--- config.mk ---
export PLATFORM = asap7
export DESIGN_NAME = count_arbiter
export DESIGN_NICKNAME = d
export VERILOG_FILES = /design/src/rtl/count_arbiter_pkg.sv /design/src/rtl/count_arbiter_up_counter.sv /design/src/rtl/count_arbiter.sv
export SDC_FILE = /design/constraint.sdc
export NUM_CORES = 1
export LEC_CHECK = 0
export ABC_AREA = 0
export CORE_MARGIN = 2
export CORE_UTILIZATION = 60
export CORNER = WC
export DETAILED_ROUTE_END_ITERATION = 10
export DONT_BUFFER_PORTS = 1
export PLACE_DENSITY = 0.78
export SETUP_SLACK_MARGIN = 30.0
export SYNTH_ARGS = -nofsm -noshare
export SYNTH_HDL_FRONTEND = slang
export SYNTH_HIERARCHICAL = 1
export SYNTH_MINIMUM_KEEP_SIZE = 0
export SYNTH_SLANG_ARGS = --single-unit
--- constraint.sdc ---
# times in ps, capacitances in fF
create_clock -name clk -period 385 [get_ports clk]
set_input_delay 0 -clock clk [delete_from_list [all_inputs] [get_ports clk]]
set_output_delay 0 -clock clk [all_outputs]
set_load 1 [all_outputs]
--- src/rtl/count_arbiter_pkg.sv ---
// Shared types and constants for the count_arbiter round-robin burst sequencer.
package count_arbiter_pkg;

  typedef enum logic [1:0] {
    StIdle = 2'd0,
    StRun  = 2'd1,
    StDone = 2'd2
  } state_e;

  localparam logic Req0 = 1'b0;
  localparam logic Req1 = 1'b1;

  function automatic logic [1:0] id_to_gnt(input logic id);
    return id ? 2'b10 : 2'b01;
  endfunction

endpackage

--- src/rtl/count_arbiter_up_counter.sv ---
// 2-bit wrapping up counter; advances on every edge where x is high.
module up_counter (
  input  logic       clk,
  input  logic       rst,
  input  logic       x,
  output logic [1:0] state
);

  always_ff @(posedge clk) begin
    if (!rst) begin
      state <= 2'd0;
    end else if (x) begin
      state <= state + 2'd1;
    end
  end

endmodule

--- src/rtl/count_arbiter.sv ---
// Round-robin arbiter granting one of two requesters a burst of len steps on a
// shared 2-bit counter, then pulsing done.
module count_arbiter
  import count_arbiter_pkg::*;
#(
  parameter int unsigned LEN_W = 4
) (
  input  logic             clk,
  input  logic             rst,
  input  logic [1:0]       req,
  input  logic [LEN_W-1:0] len0,
  input  logic [LEN_W-1:0] len1,
  output logic [1:0]       gnt,
  output logic             busy,
  output logic             x,
  output logic [1:0]       count,
  output logic             done,
  output logic             done_id
);

  state_e           state_q, state_d;
  logic [LEN_W-1:0] rem_q, rem_d;
  logic             last_q, last_d;
  logic             cur_q, cur_d;
  logic [1:0]       gnt_q, gnt_d;
  logic             busy_q, busy_d;
  logic             x_q, x_d;
  logic             done_q, done_d;
  logic             done_id_q, done_id_d;

  logic             win;
  logic [LEN_W-1:0] win_len;

  // On contention the requester not served last wins.
  assign win     = (req == 2'b11) ? ~last_q : (req[1] ? Req1 : Req0);
  assign win_len = win ? len1 : len0;

  always_comb begin
    state_d   = state_q;
    rem_d     = rem_q;
    last_d    = last_q;
    cur_d     = cur_q;
    gnt_d     = gnt_q;
    x_d       = 1'b0;
    done_d    = 1'b0;
    done_id_d = 1'b0;
    unique case (state_q)
      StIdle: begin
        if (req != 2'b00) begin
          cur_d = win;
          rem_d = win_len;
          gnt_d = id_to_gnt(win);
          if (win_len != '0) begin
            state_d = StRun;
            x_d     = 1'b1;
          end else begin
            state_d   = StDone;
            done_d    = 1'b1;
            done_id_d = win;
          end
        end
      end
      StRun: begin
        rem_d = rem_q - LEN_W'(1);
        if (rem_q == LEN_W'(1)) begin
          state_d   = StDone;
          done_d    = 1'b1;
          done_id_d = cur_q;
        end else begin
          x_d = 1'b1;
        end
      end
      StDone: begin
        last_d  = cur_q;
        gnt_d   = 2'b00;
        state_d = StIdle;
      end
      default: begin
        gnt_d   = 2'b00;
        state_d = StIdle;
      end
    endcase
    busy_d = (state_d != StIdle);
  end

  always_ff @(posedge clk) begin
    if (!rst) begin
      state_q   <= StIdle;
      rem_q     <= '0;
      last_q    <= Req1;
      cur_q     <= Req0;
      gnt_q     <= 2'b00;
      busy_q    <= 1'b0;
      x_q       <= 1'b0;
      done_q    <= 1'b0;
      done_id_q <= 1'b0;
    end else begin
      state_q   <= state_d;
      rem_q     <= rem_d;
      last_q    <= last_d;
      cur_q     <= cur_d;
      gnt_q     <= gnt_d;
      busy_q    <= busy_d;
      x_q       <= x_d;
      done_q    <= done_d;
      done_id_q <= done_id_d;
    end
  end

  up_counter u_counter (
    .clk  (clk),
    .rst  (rst),
    .x    (x_q),
    .state(count)
  );

  assign gnt     = gnt_q;
  assign busy    = busy_q;
  assign x       = x_q;
  assign done    = done_q;
  assign done_id = done_id_q;

endmodule

Yosys cells after proc, flatten, opt, wreduce, memory -nomap -nowiden
Cells that the tools add are included. Widths: inputs -> output; s select.

Register bits: 16. Input bits: 12. Logic and storage cells: 51.

$add $sub $neg: 2. Equal/unequal tests: 5. Multiplexer cells: 24. Bitwise operators: 2. Reduce and logical (&&, ||, !) cells: 8.

Operators by type and width (count): $mux 1 (11); $mux 2 (5); $mux 4 (2); $pmux 2 s2 (2); $pmux 4 s2 (1); $pmux 1 s2 (3); $reduce_and 2->1 (3); $reduce_bool 2->1 (3); $eq 2x2->1 const B (2); $eq 4x1->1 const B (1); $reduce_bool 4->1 (1); $sub 4x1->4 const B (1); $add 2x1->2 const B (1); $eq 2x1->1 const B (1); $logic_not 2->1 (1); $ne 2x2->1 const B (1); $not 1->1 (2).

Depth between registers and ports, before layout
Gate-level depths: netlist of the first run.

Depth after elaboration: 8. Gate-level depth with buffers: 7. Gate-level depth less buffers: 5.

Modules after synthesis
Netlist of the first run, hierarchy kept.

By module, submodules not included: count_arbiter (times used 1, cells an instance 91, area an instance 10.964 µm², seq. area each 4.082 µm²); up_counter (times used 1, cells an instance 10, area an instance 1.298 µm², seq. area each 0.583 µm²).

Worst setup path after synthesis of the first run
Ideal clock, no wire load.

Path type: reg-to-reg. Start: reg state_q[1]. End: reg rem_q[3]. Setup time: 8.5 ps. Arrival time: 348.3 ps. Setup slack: 28.2 ps. Cell stages (with the launch flop): 7. Buffers on the path: 1. Period minus slack after synthesis: 356.8 ps. Cell sequence: DFFHQNx1 > INVx1 > OR4x1 > NOR2x1 > XNOR2x2 > OA211x2 > BUFx2.

Cells in the longest elaborated chain, start to end: 3. Elaborated cells between the ends (all ways): 6.

RTL lines: start, declared (line count_arbiter.sv:21) `state_e state_q, state_d;`; start signal, assigned (line count_arbiter.sv:88) `state_q <= StIdle;`; start signal, assigned (line count_arbiter.sv:98) `state_q <= state_d;`; $eq 2x1->1 / $logic_not 2->1 (equally long branches) (line count_arbiter.sv:47) `unique case (state_q)`; $reduce_bool 2->1 (no line) / $ne 2x2->1 (equally long branches); $reduce_and 2->1 (no line); end signal, assigned (line count_arbiter.sv:99) `rem_q <= rem_d;`; end, declared (line count_arbiter.sv:22) `logic [LEN_W-1:0] rem_q, rem_d;`.

Parallel ways exist; a longest one is shown, timed or not. A chain may end at the register's enable or synchronous reset.

Final worst setup path of the first run
Start: reg state_q[1]. End: reg rem_q[1].

Same word-level chain as after synthesis.

==> results.txt, run 1 <==
status = finished clean
WHS = 1.748 ps
I/O Buffers = 0
clock-pin transition on the worst setup and hold timing paths = 46 ps
Required @ worst endpoint = 436 ps
clk sinks = 16
area delta synth->final = 14.27%
pin count of the biggest net entering global routing = 19
GPL Wtd Cong = 0.5517
Clock Skews = 7.089 ps
Synth cell types = 22
critical path fanouts, max = 7
max-slew violations = 0
Ant. Diodes = 0
I/O Pins = 20
highest clock rate = 2897 MHz
syn nets = 113
CTS root buffer = BUFx2
final setup TNS = 0 ps
Final Hold Fails = 0
Final Util = 73.25%
Total Power = 0.1214 mW
CTS tree = built
Max-Cap Viols = 0
Initial DRC Count = 45
#FFs+latches synth = 16
Via density = 6.241
Initial Util = 64.10%
CP Class = reg2reg
detailed-placement wirelength estimate = 182.5 um
M3 Routed Length = 113 um
reg2reg path depth = 5
num rows = 16
fraction of layout cells with a size suffix above 1 = 47.79%
Mapped Area = 12.26 um2
clk buf depth = 2
crit path DAT = 396 ps
Detailed Route WL = 239 um
Cells after Synth = 101
Core Footprint = 19.13 um2
CTS Buf Count = 3
Final #Nets = 126
Worst-Margin Slew = 90.98 ps
Routed Antenna Nets = 0
WL M2 = 71 um
RSZ-0062 raised after global routing = no
final number of setup-violating endpoints = 0
HP Class = in2reg
die area = 72.59 um2
yosys warns = 33
final worst path period share = 89.67%
Skew-Pair Late Insertion Delay = 65 ps
PD cells = 8663 mW/mm2
vias in the first global route = 904
Die W = 8.520 um
post-layout minimum cycle time = 345.2 ps
CTS H-tree depth = 1
Startpoint Class = register
via count = 905
DRC viols = 0
Peak supply drop = 2.969 mV
CP Capture Type = register
Total GRT Usage = 4.277%
DR WL M4 = 25 um
CTS resizes = 0
first-pass GRT wire length = 393 um
first-pass iteration count of the detailed router = 4
Rel. slew slack = 71.57%
sequential share of the synthesized area = 38.05%
Mapped Avg Cell Area = 0.1214 um2
grt ovf = 0
Hold Path Depth = 3
leakage = 164.0 nW
die height = 8.520 um
WL/cell = 1.648 um
[critical path: stages (launching register included)]
cell and delay [ps]:
DFFHQNx1 111, OA211x2 87, INVx1 33, OA211x2 43, AO21x1 23, AO22x2 32
[stage by stage]
step                setup WS [ps]  cells  area [um2]
finish                      39.76    145       14.01
global route                32.19    145       14.01
CTS                         33.35    144       13.94
detailed placement          44.70    127       12.66
global placement            52.73    127       12.66
floorplan                   35.47    101       12.28
[synthesized netlist by cell type]
cell / number / area share [%]
NOR2x1: 2 / 1.4
XNOR2x2: 3 / 3.9
OR5x1: 1 / 0.95
DFFHQNx1: 16 / 38
INVx4: 1 / 0.71
OR4x1: 2 / 1.7
AND3x1: 3 / 2.1
AO32x1: 5 / 4.8
OA211x2: 4 / 3.8
OA21x2: 8 / 6.7
INVx2: 2 / 0.95
BUFx2: 4 / 2.4
AO22x2: 1 / 1.2
BUFx6f: 1 / 1.2
AND2x2: 13 / 9.3
AND3x2: 1 / 0.83
OR3x1: 3 / 2.1
BUFx3: 3 / 2.1
AND4x1: 2 / 1.7
AO21x1: 7 / 5.0
INVx1: 15 / 5.4
OAI21x1: 4 / 3.8
[placed cells by master, fill, tap and decap left out, types with 3 or more instances in the layout]
| cell type | count |
|---|---|
| AND3x1 | 3 |
| AND2x2 | 13 |
| AO21x1 | 7 |
| AO32x1 | 5 |
| BUFx2 | 19 |
| OA211x2 | 4 |
| XNOR2x2 | 3 |
| OR3x1 | 3 |
| OA21x2 | 8 |
| OAI21x1 | 4 |
| INVx2 | 3 |
| INVx1 | 14 |
| DFFHQNx1 | 16 |
[sequential cells by signal, summed over array words and instances (netlist names)]
signal           flops
cur_q                1
x                    1
u_counter/state      2
busy                 1
last_q               1
done_id              1
rem_q                4
state_q              2
done                 1
gnt                  2
[kinds of logic after synthesis]
family	after synthesis	synth area share, %
AOI/OAI and AO/OA	29	25.21
xor gates and xnor gates	3	3.924
buffers and inverters	26	12.72
DFF	16	38.05
and+or+nand+nor	27	20.10
[repair_timing]
| item | in CTS | in global routing |
|---|---|---|
| setup buffers | 0 | 1 |
| hold buffers | 13 | 0 |
| setup endpoints to repair | 0 | 1 |
| hold endpoints to repair | 16 | 0 |
[power by group]
part | leakage [nW] | switching, mW | internal, mW
sequential | 44.9 | 0.00524 | 0.0504
combinational | 114 | 0.0193 | 0.0242
clock | 4.71 | 0.0121 | 0.00993
[routing by layer]
layer / part of all wire (%) / track usage (%) / up-vias
M7: 0 / 0 / -
M6: 0 / 0 / 0
M5: 12 / 2.832 / 0
M4: 10 / 1.979 / 21
M3: 47 / 8.726 / 68
M2: 30 / 7.387 / 454
M1: - / - / 362
[area by class of cell]
cell class / count / area (um2)
timing repair buffer: 16 / 1.166
sequential: 16 / 4.666
fill: 109 / 5.118
tap: 32 / 0.9331
inverter: 18 / 0.8748
clock buffer: 4 / 0.3353
multi-input combinational: 59 / 6.036
[path summary, 6_finish.rpt]
kind	start	end	slack [ps]
worst max-delay path	state_q[1]	rem_q[1]	40
worst min-delay path	len1[2]	rem_q[2]	2
worst max register to register	state_q[1]	rem_q[1]	40
worst min register to register	cur_q	cur_q	126
No activity file was read; power rests on OpenSTA's default activity.
==> run 2, diff against run 1 <==
- CORE_UTILIZATION: 60 -> 54
- GPL_TIMING_DRIVEN: default -> 0
- PLACE_DENSITY: 0.78 -> 0.74
- clock period: 385 -> 300 ps (I/O delays scaled with it)
==> run 2 against run 1 <==
The flow now finishes with violations (setup timing). Flip-flop and latch count unchanged. First-iteration DRC count decreased by 44%. Largest power group is now combinational cells. Largest cell class unchanged. Non-clock buffer count increased by 19. Critical endpoint is now rem_q[3].
==> results.txt, run 2 (synthesis gave the netlist of run 1 again) <==
CP Cell Sequence = BUFx3 -> OR4x1 -> NOR2x1 -> XNOR2x2 -> OA211x2 -> BUFx3 (was OA211x2 -> INVx1 -> OA211x2 -> AO21x1 -> AO22x2)
most frequent cells in the layout = 27 x BUFx2, 16 x DFFHQNx1, 13 x INVx1, 11 x AND2x2 (was 19 x BUFx2, 16 x DFFHQNx1, 14 x INVx1, 13 x AND2x2, 8 x OA21x2)
slowest CP cell = DFFHQNx1 (unchanged)
Clock Skews = 4.706 ps (was 7.089 ps)
final worst path period share = 113.6% (was 89.67%)
RSZ-0062 raised after global routing = yes (was no)
grt ovf = 0 (unchanged)
detailed-placement wirelength estimate = 182.2 um (was 182.5 um)
Final #Nets = 145 (was 126)
leakage = 203.0 nW (was 164.0 nW)
first-pass iteration count of the detailed router = 2 (was 4)
first-pass GRT wire length = 414 um (was 393 um)
vias in the first global route = 914 (was 904)
DRC viols = 0 (unchanged)
Worst-Margin Slew = 82.45 ps (was 90.98 ps)
clock-pin transition on the worst setup and hold timing paths = 44 ps (was 46 ps)
I/O Pins = 20 (unchanged)
highest clock rate = 2935 MHz (was 2897 MHz)
Peak supply drop = 4.419 mV (was 2.969 mV)
M2 usage = 7.745% (was 7.387%)
Final Hold Fails = 0 (unchanged)
dpl cells = 135 (was 127)
fraction of layout cells with a size suffix above 1 = 56.06% (was 47.79%)
reg2reg path depth = 6 (was 5)
pin count of the biggest net entering global routing = 11 (was 19)
clk sinks = 16 (unchanged)
Logic pwr share = 43.6% (was 35.9%)
status = finished with violations (was finished clean)
most frequent CP cell = BUFx3 (was OA211x2)
critical path fanouts, max = 5 (was 7)
area delta synth->final = 30.08% (was 14.27%)
M3 Use GR = 8.440% (was 8.726%)
post-layout minimum cycle time = 340.7 ps (was 345.2 ps)
Critical Path Max Stage Delay = 82 ps (was 111 ps)
Routed Antenna Nets = 0 (unchanged)
Biggest register = rem_q (unchanged)
failing checks = setup timing
GPL Wtd Cong = 0.5055 (was 0.5517)
clk buf depth = 2 (unchanged)
CTS H-tree depth = 1 (unchanged)
Via density = 5.934 (was 6.241)
NetSw = 0.05146 mW (was 0.03663 mW)
part of the power in registers = 40.1% (was 45.9%)
die area = 76.83 um2 (was 72.59 um2)
PD cells = 10,990 mW/mm2 (was 8663 mW/mm2)
via count = 985 (was 905)
CP Class = reg2reg (unchanged)
Die W = 8.765 um (was 8.520 um)
WL/cell = 1.536 um (was 1.648 um)
CTS Buf Count = 3 (unchanged)
Rel. slew slack = 74.24% (was 71.57%)
Total GRT Usage = 4.218% (was 4.277%)
R2R Setup Slk = -41 ps (was 40 ps)
Net Sw Frac = 29.37% (was 30.18%)
HP Class = in2reg (unchanged)
GR peak layer = M3 (unchanged)
Skew-Pair Late Insertion Delay = 65 ps (about the same)
die height = 8.765 um (was 8.520 um)
Startpoint Class = register (unchanged)
final worst slack = -40.68 ps (was 39.76 ps)
Core Footprint = 21.56 um2 (was 19.13 um2)
CP Capture Type = register (unchanged)
final cell count without fillers = 166 (was 145)
GR Util M4 = 1.532% (was 1.979%)
max-slew violations = 0 (unchanged)
CTS root buffer = BUFx2 (unchanged)
Hold Path Depth = 4 (was 3)
number of flip-flops in the largest register = 4 (unchanged)
Max-Cap Viols = 0 (unchanged)
CTS tree = built (unchanged)
Clk pwr share = 16.3% (was 18.2%)
commonest non-fill, non-tap cell in the layout = BUFx2 (unchanged)
Initial Util = 56.86% (was 64.10%)
final number of setup-violating endpoints = 10 (was 0)
WHS = 4.282 ps (was 1.748 ps)
I/O Buffers = 0 (unchanged)
crit path DAT = 407 ps (was 396 ps)
Required @ worst endpoint = 366 ps (was 436 ps)
Detailed Route WL = 255 um (was 239 um)
Ant. Diodes = 0 (unchanged)
num rows = 17 (was 16)
P_int = 0.1236 mW (was 0.08458 mW)
Initial DRC Count = 25 (was 45)
-- run 2: repair_timing --
item | in CTS | in global routing
setup endpoints to repair | 12 | 12
hold endpoints to repair | 16 | 1
pin swaps | 5 | 4
setup buffers | 12 | 2
hold buffers | 12 | 1
gates resized for setup | 8 | 1
-- run 2: power by group through the flow --
stage               registers, mW  logic [mW]  clock network [mW]
finish                     0.0702      0.0765              0.0285
global route               0.0708      0.0796              0.0309
CTS                        0.0704      0.0736              0.0287
detailed placement         0.0732      0.0596                   0
global placement           0.0730      0.0591                   0
floorplan                  0.0724      0.0549                   0
-- run 2: path summary, 6_finish.rpt --
path,from,to
setup / recovery,state_q[0],rem_q[3]
hold / removal,req[0],gnt[1]
setup reg to reg,state_q[0],rem_q[3]
hold reg to reg,cur_q,last_q
-- run 2: metrics by stage --
step / utilization [%] / power (mW) / area, um2 / setup TNS, ps / setup slack (ps)
detailed placement: 62.07 / 0.1328 / 13.38 / -335.2 / -67.15
CTS: 72.68 / 0.1727 / 15.67 / -228.8 / -39.62
global route: 73.97 / 0.1813 / 15.95 / -259.6 / -46.06
floorplan: - / 0.1273 / 12.39 / -215.5 / -49.53
finish: 73.97 / 0.1752 / 15.95 / -202.5 / -40.68
global placement: 62.07 / 0.1321 / 13.38 / -331.0 / -66.79
-- run 2: layer usage --
metal | share of wire (%) | wire (um) | vias up
M1 | - | - | 400
M3 | 46 | 117 | 66
M6 | 0 | 0 | 0
M7 | 0 | 0 | -
M2 | 32 | 82 | 498
M4 | 9.0 | 23 | 21
M5 | 13 | 32 | 0
-- run 2: final cells by class --
type / instances / area [um2]
fillers: 106 / 5.613
plain buffers: 8 / 0.7436
multi-input cells: 59 / 6.153
repair buffers: 27 / 2.143
flip-flops and latches: 16 / 4.666
clock buffers: 4 / 0.3353
well taps: 34 / 0.9914
inverters: 18 / 0.9185
-- run 2: worst max-delay path: cells and delay by family (launching register included) --
family | cells | cell delay [ps]
xor+xnor | 1 | 57
flops | 1 | 82
simple gates | 2 | 89
buf+inv | 2 | 65
compound gates | 1 | 48
==> run 3, diff against run 2 <==
- SKIP_CTS_REPAIR_TIMING: default -> 1
==> run 3 against run 2 <==
The run still ends with setup timing unresolved. Final cell count is 2.4% lower. Critical path type unchanged. Clock power is essentially flat. Combinational power shrank 9.4%. Sequential share of layout area increased by 0.82 points. Routed wire length is 3.5% higher. Critical path depth stayed put. Largest power group is now sequential cells. Die area stayed put. First-iteration DRC count grew 20%.
==> results.txt, run 3 (synthesis gave the netlist of run 1 again) <==
Core Footprint = 21.56 um2 (unchanged)
Final #Nets = 141 (was 145)
capture point of the worst reg-to-reg path = rem_q[3] (unchanged)
area delta synth->final = 26.51% (was 30.08%)
dpl cells = 135 (unchanged)
Required @ worst endpoint = 365 ps (was 366 ps)
Total Power = 0.1689 mW (was 0.1752 mW)
CP Capture Type = register (unchanged)
GPL Wtd Cong = 0.5055 (unchanged)
Peak supply drop = 4.484 mV (was 4.419 mV)
final worst slack = -69.28 ps (was -40.68 ps)
WL/cell = 1.630 um (was 1.536 um)
die height = 8.765 um (unchanged)
detailed-placement wirelength estimate = 182.2 um (unchanged)
commonest non-fill, non-tap cell in the layout = BUFx2 (unchanged)
clock-pin transition on the worst setup and hold timing paths = 45 ps (was 44 ps)
WHS = 4.273 ps (was 4.282 ps)
fraction of layout cells with a size suffix above 1 = 54.69% (was 56.06%)
CTS H-tree depth = 1 (unchanged)
PD cells = 10,880 mW/mm2 (was 10,990 mW/mm2)
Startpoint Class = register (unchanged)
placed inst area = 13.38 um2 (unchanged)
Critical Path Sink = rem_q[3] (unchanged)
highest clock rate = 2708 MHz (was 2935 MHz)
final cell count without fillers = 162 (was 166)
status = finished with violations (unchanged)
HP Class = in2reg (unchanged)
Via density = 5.790 (was 5.934)
CTS Buf Count = 3 (unchanged)
crit path from = state_q[1] (was state_q[0])
num rows = 17 (unchanged)
via count = 938 (was 985)
clk sinks = 16 (unchanged)
leakage = 196.1 nW (was 203.0 nW)
clk buf depth = 2 (unchanged)
number of flip-flops in the largest register = 4 (unchanged)
Worst-Margin Slew = 85.78 ps (was 82.45 ps)
grt ovf = 0 (unchanged)
Biggest register = rem_q (unchanged)
post-layout minimum cycle time = 369.3 ps (was 340.7 ps)
Total GRT Usage = 3.809% (was 4.218%)
Final Hold Fails = 0 (unchanged)
Max-Cap Viols = 0 (unchanged)
first-pass GRT wire length = 373 um (was 414 um)
most frequent cells in the layout = 25 x BUFx2, 16 x DFFHQNx1, 13 x INVx1, 12 x AND2x2, 8 x OA21x2 (was 27 x BUFx2, 16 x DFFHQNx1, 13 x INVx1, 11 x AND2x2)
Initial DRC Count = 30 (was 25)
final worst path period share = 123.1% (was 113.6%)
I/O Buffers = 0 (unchanged)
DRC viols = 0 (unchanged)
RSZ-0062 raised after global routing = yes (unchanged)
R2R Setup Slk = -69 ps (was -41 ps)
Routed Antenna Nets = 0 (unchanged)
final number of setup-violating endpoints = 11 (was 10)
I/O Pins = 20 (unchanged)
Ant. Diodes = 0 (unchanged)
worst slack at placement = -67.15 ps (unchanged)
Die W = 8.765 um (unchanged)
CP Class = reg2reg (unchanged)
die area = 76.83 um2 (unchanged)
max-slew violations = 0 (unchanged)
Rel. slew slack = 73.19% (was 74.24%)
CTS tree = built (unchanged)
vias in the first global route = 803 (was 914)
reg2reg path depth = 6 (unchanged)
Final Cell Area = 15.51 um2 (was 15.95 um2)
critical path fanouts, max = 7 (was 5)
Detailed Route WL = 264 um (was 255 um)
CTS root buffer = BUFx2 (unchanged)
Clock Skews = 5.390 ps (was 4.706 ps)
crit path DAT = 435 ps (was 407 ps)
reg-to-reg startpoint = state_q[1] (was state_q[0])
Skew-Pair Late Insertion Delay = 65 ps (about the same)
first-pass iteration count of the detailed router = 2 (unchanged)
failing checks = setup timing (unchanged)
pin count of the biggest net entering global routing = 11 (unchanged)
Initial Util = 56.86% (unchanged)
## run 3: report_power, final
group / switching [mW] / internal, mW / total [mW]
registers: 0.00617 / 0.0647 / 0.0710
clock network: 0.0159 / 0.0127 / 0.0286
logic: 0.0283 / 0.0408 / 0.0693
total: 0.0504 / 0.118 / 0.169
## run 3: worst min path at each step
stage            start            endpoint  slack [ps]  cells past startpoint
2_1_floorplan      rst  u_counter/state[1]           5                      1
3_3_place_gp       rst  u_counter/state[1]           6                      1
3_5_place_dp       rst  u_counter/state[1]           6                      1
4_1_cts            rst  u_counter/state[1]         -73                      1
5_1_grt         req[0]              gnt[1]           2                      4
6_report       len1[0]             done_id           4                      4
## run 3: critical path: stages, from the launching register on
cell and delay [ps]:
DFFHQNx1 115, INVx2 31, OR4x1 64, NOR2x1 26
XNOR2x2 57, OA211x2 48, BUFx3 28
## run 3: routing by layer
metal | wire length, um | track usage (%) | vias up
M1 | - | - | 392
M2 | 84 | 6.324 | 478
M3 | 130 | 8.040 | 47
M4 | 17 | 1.638 | 21
M5 | 31 | 2.622 | 0
M6 | 0 | 0 | 0
M7 | 0 | 0 | -
## run 3: through the flow
step,utilization (%),setup TNS [ps]
3_3_place_gp,62.07,-331.0
5_1_grt,71.94,-508.9
6_report,71.94,-399.6
4_1_cts,63.62,-399.4
2_1_floorplan,-,-215.5
3_5_place_dp,62.07,-335.2
## run 3: area by class of cell
type / count / area (um2)
well taps: 34 / 0.9914
flip-flops and latches: 16 / 4.666
clock buffers: 4 / 0.3353
fillers: 120 / 6.051
multi-input cells: 59 / 6.094
repair buffers: 23 / 1.764
inverters: 18 / 0.9185
plain buffers: 8 / 0.7436
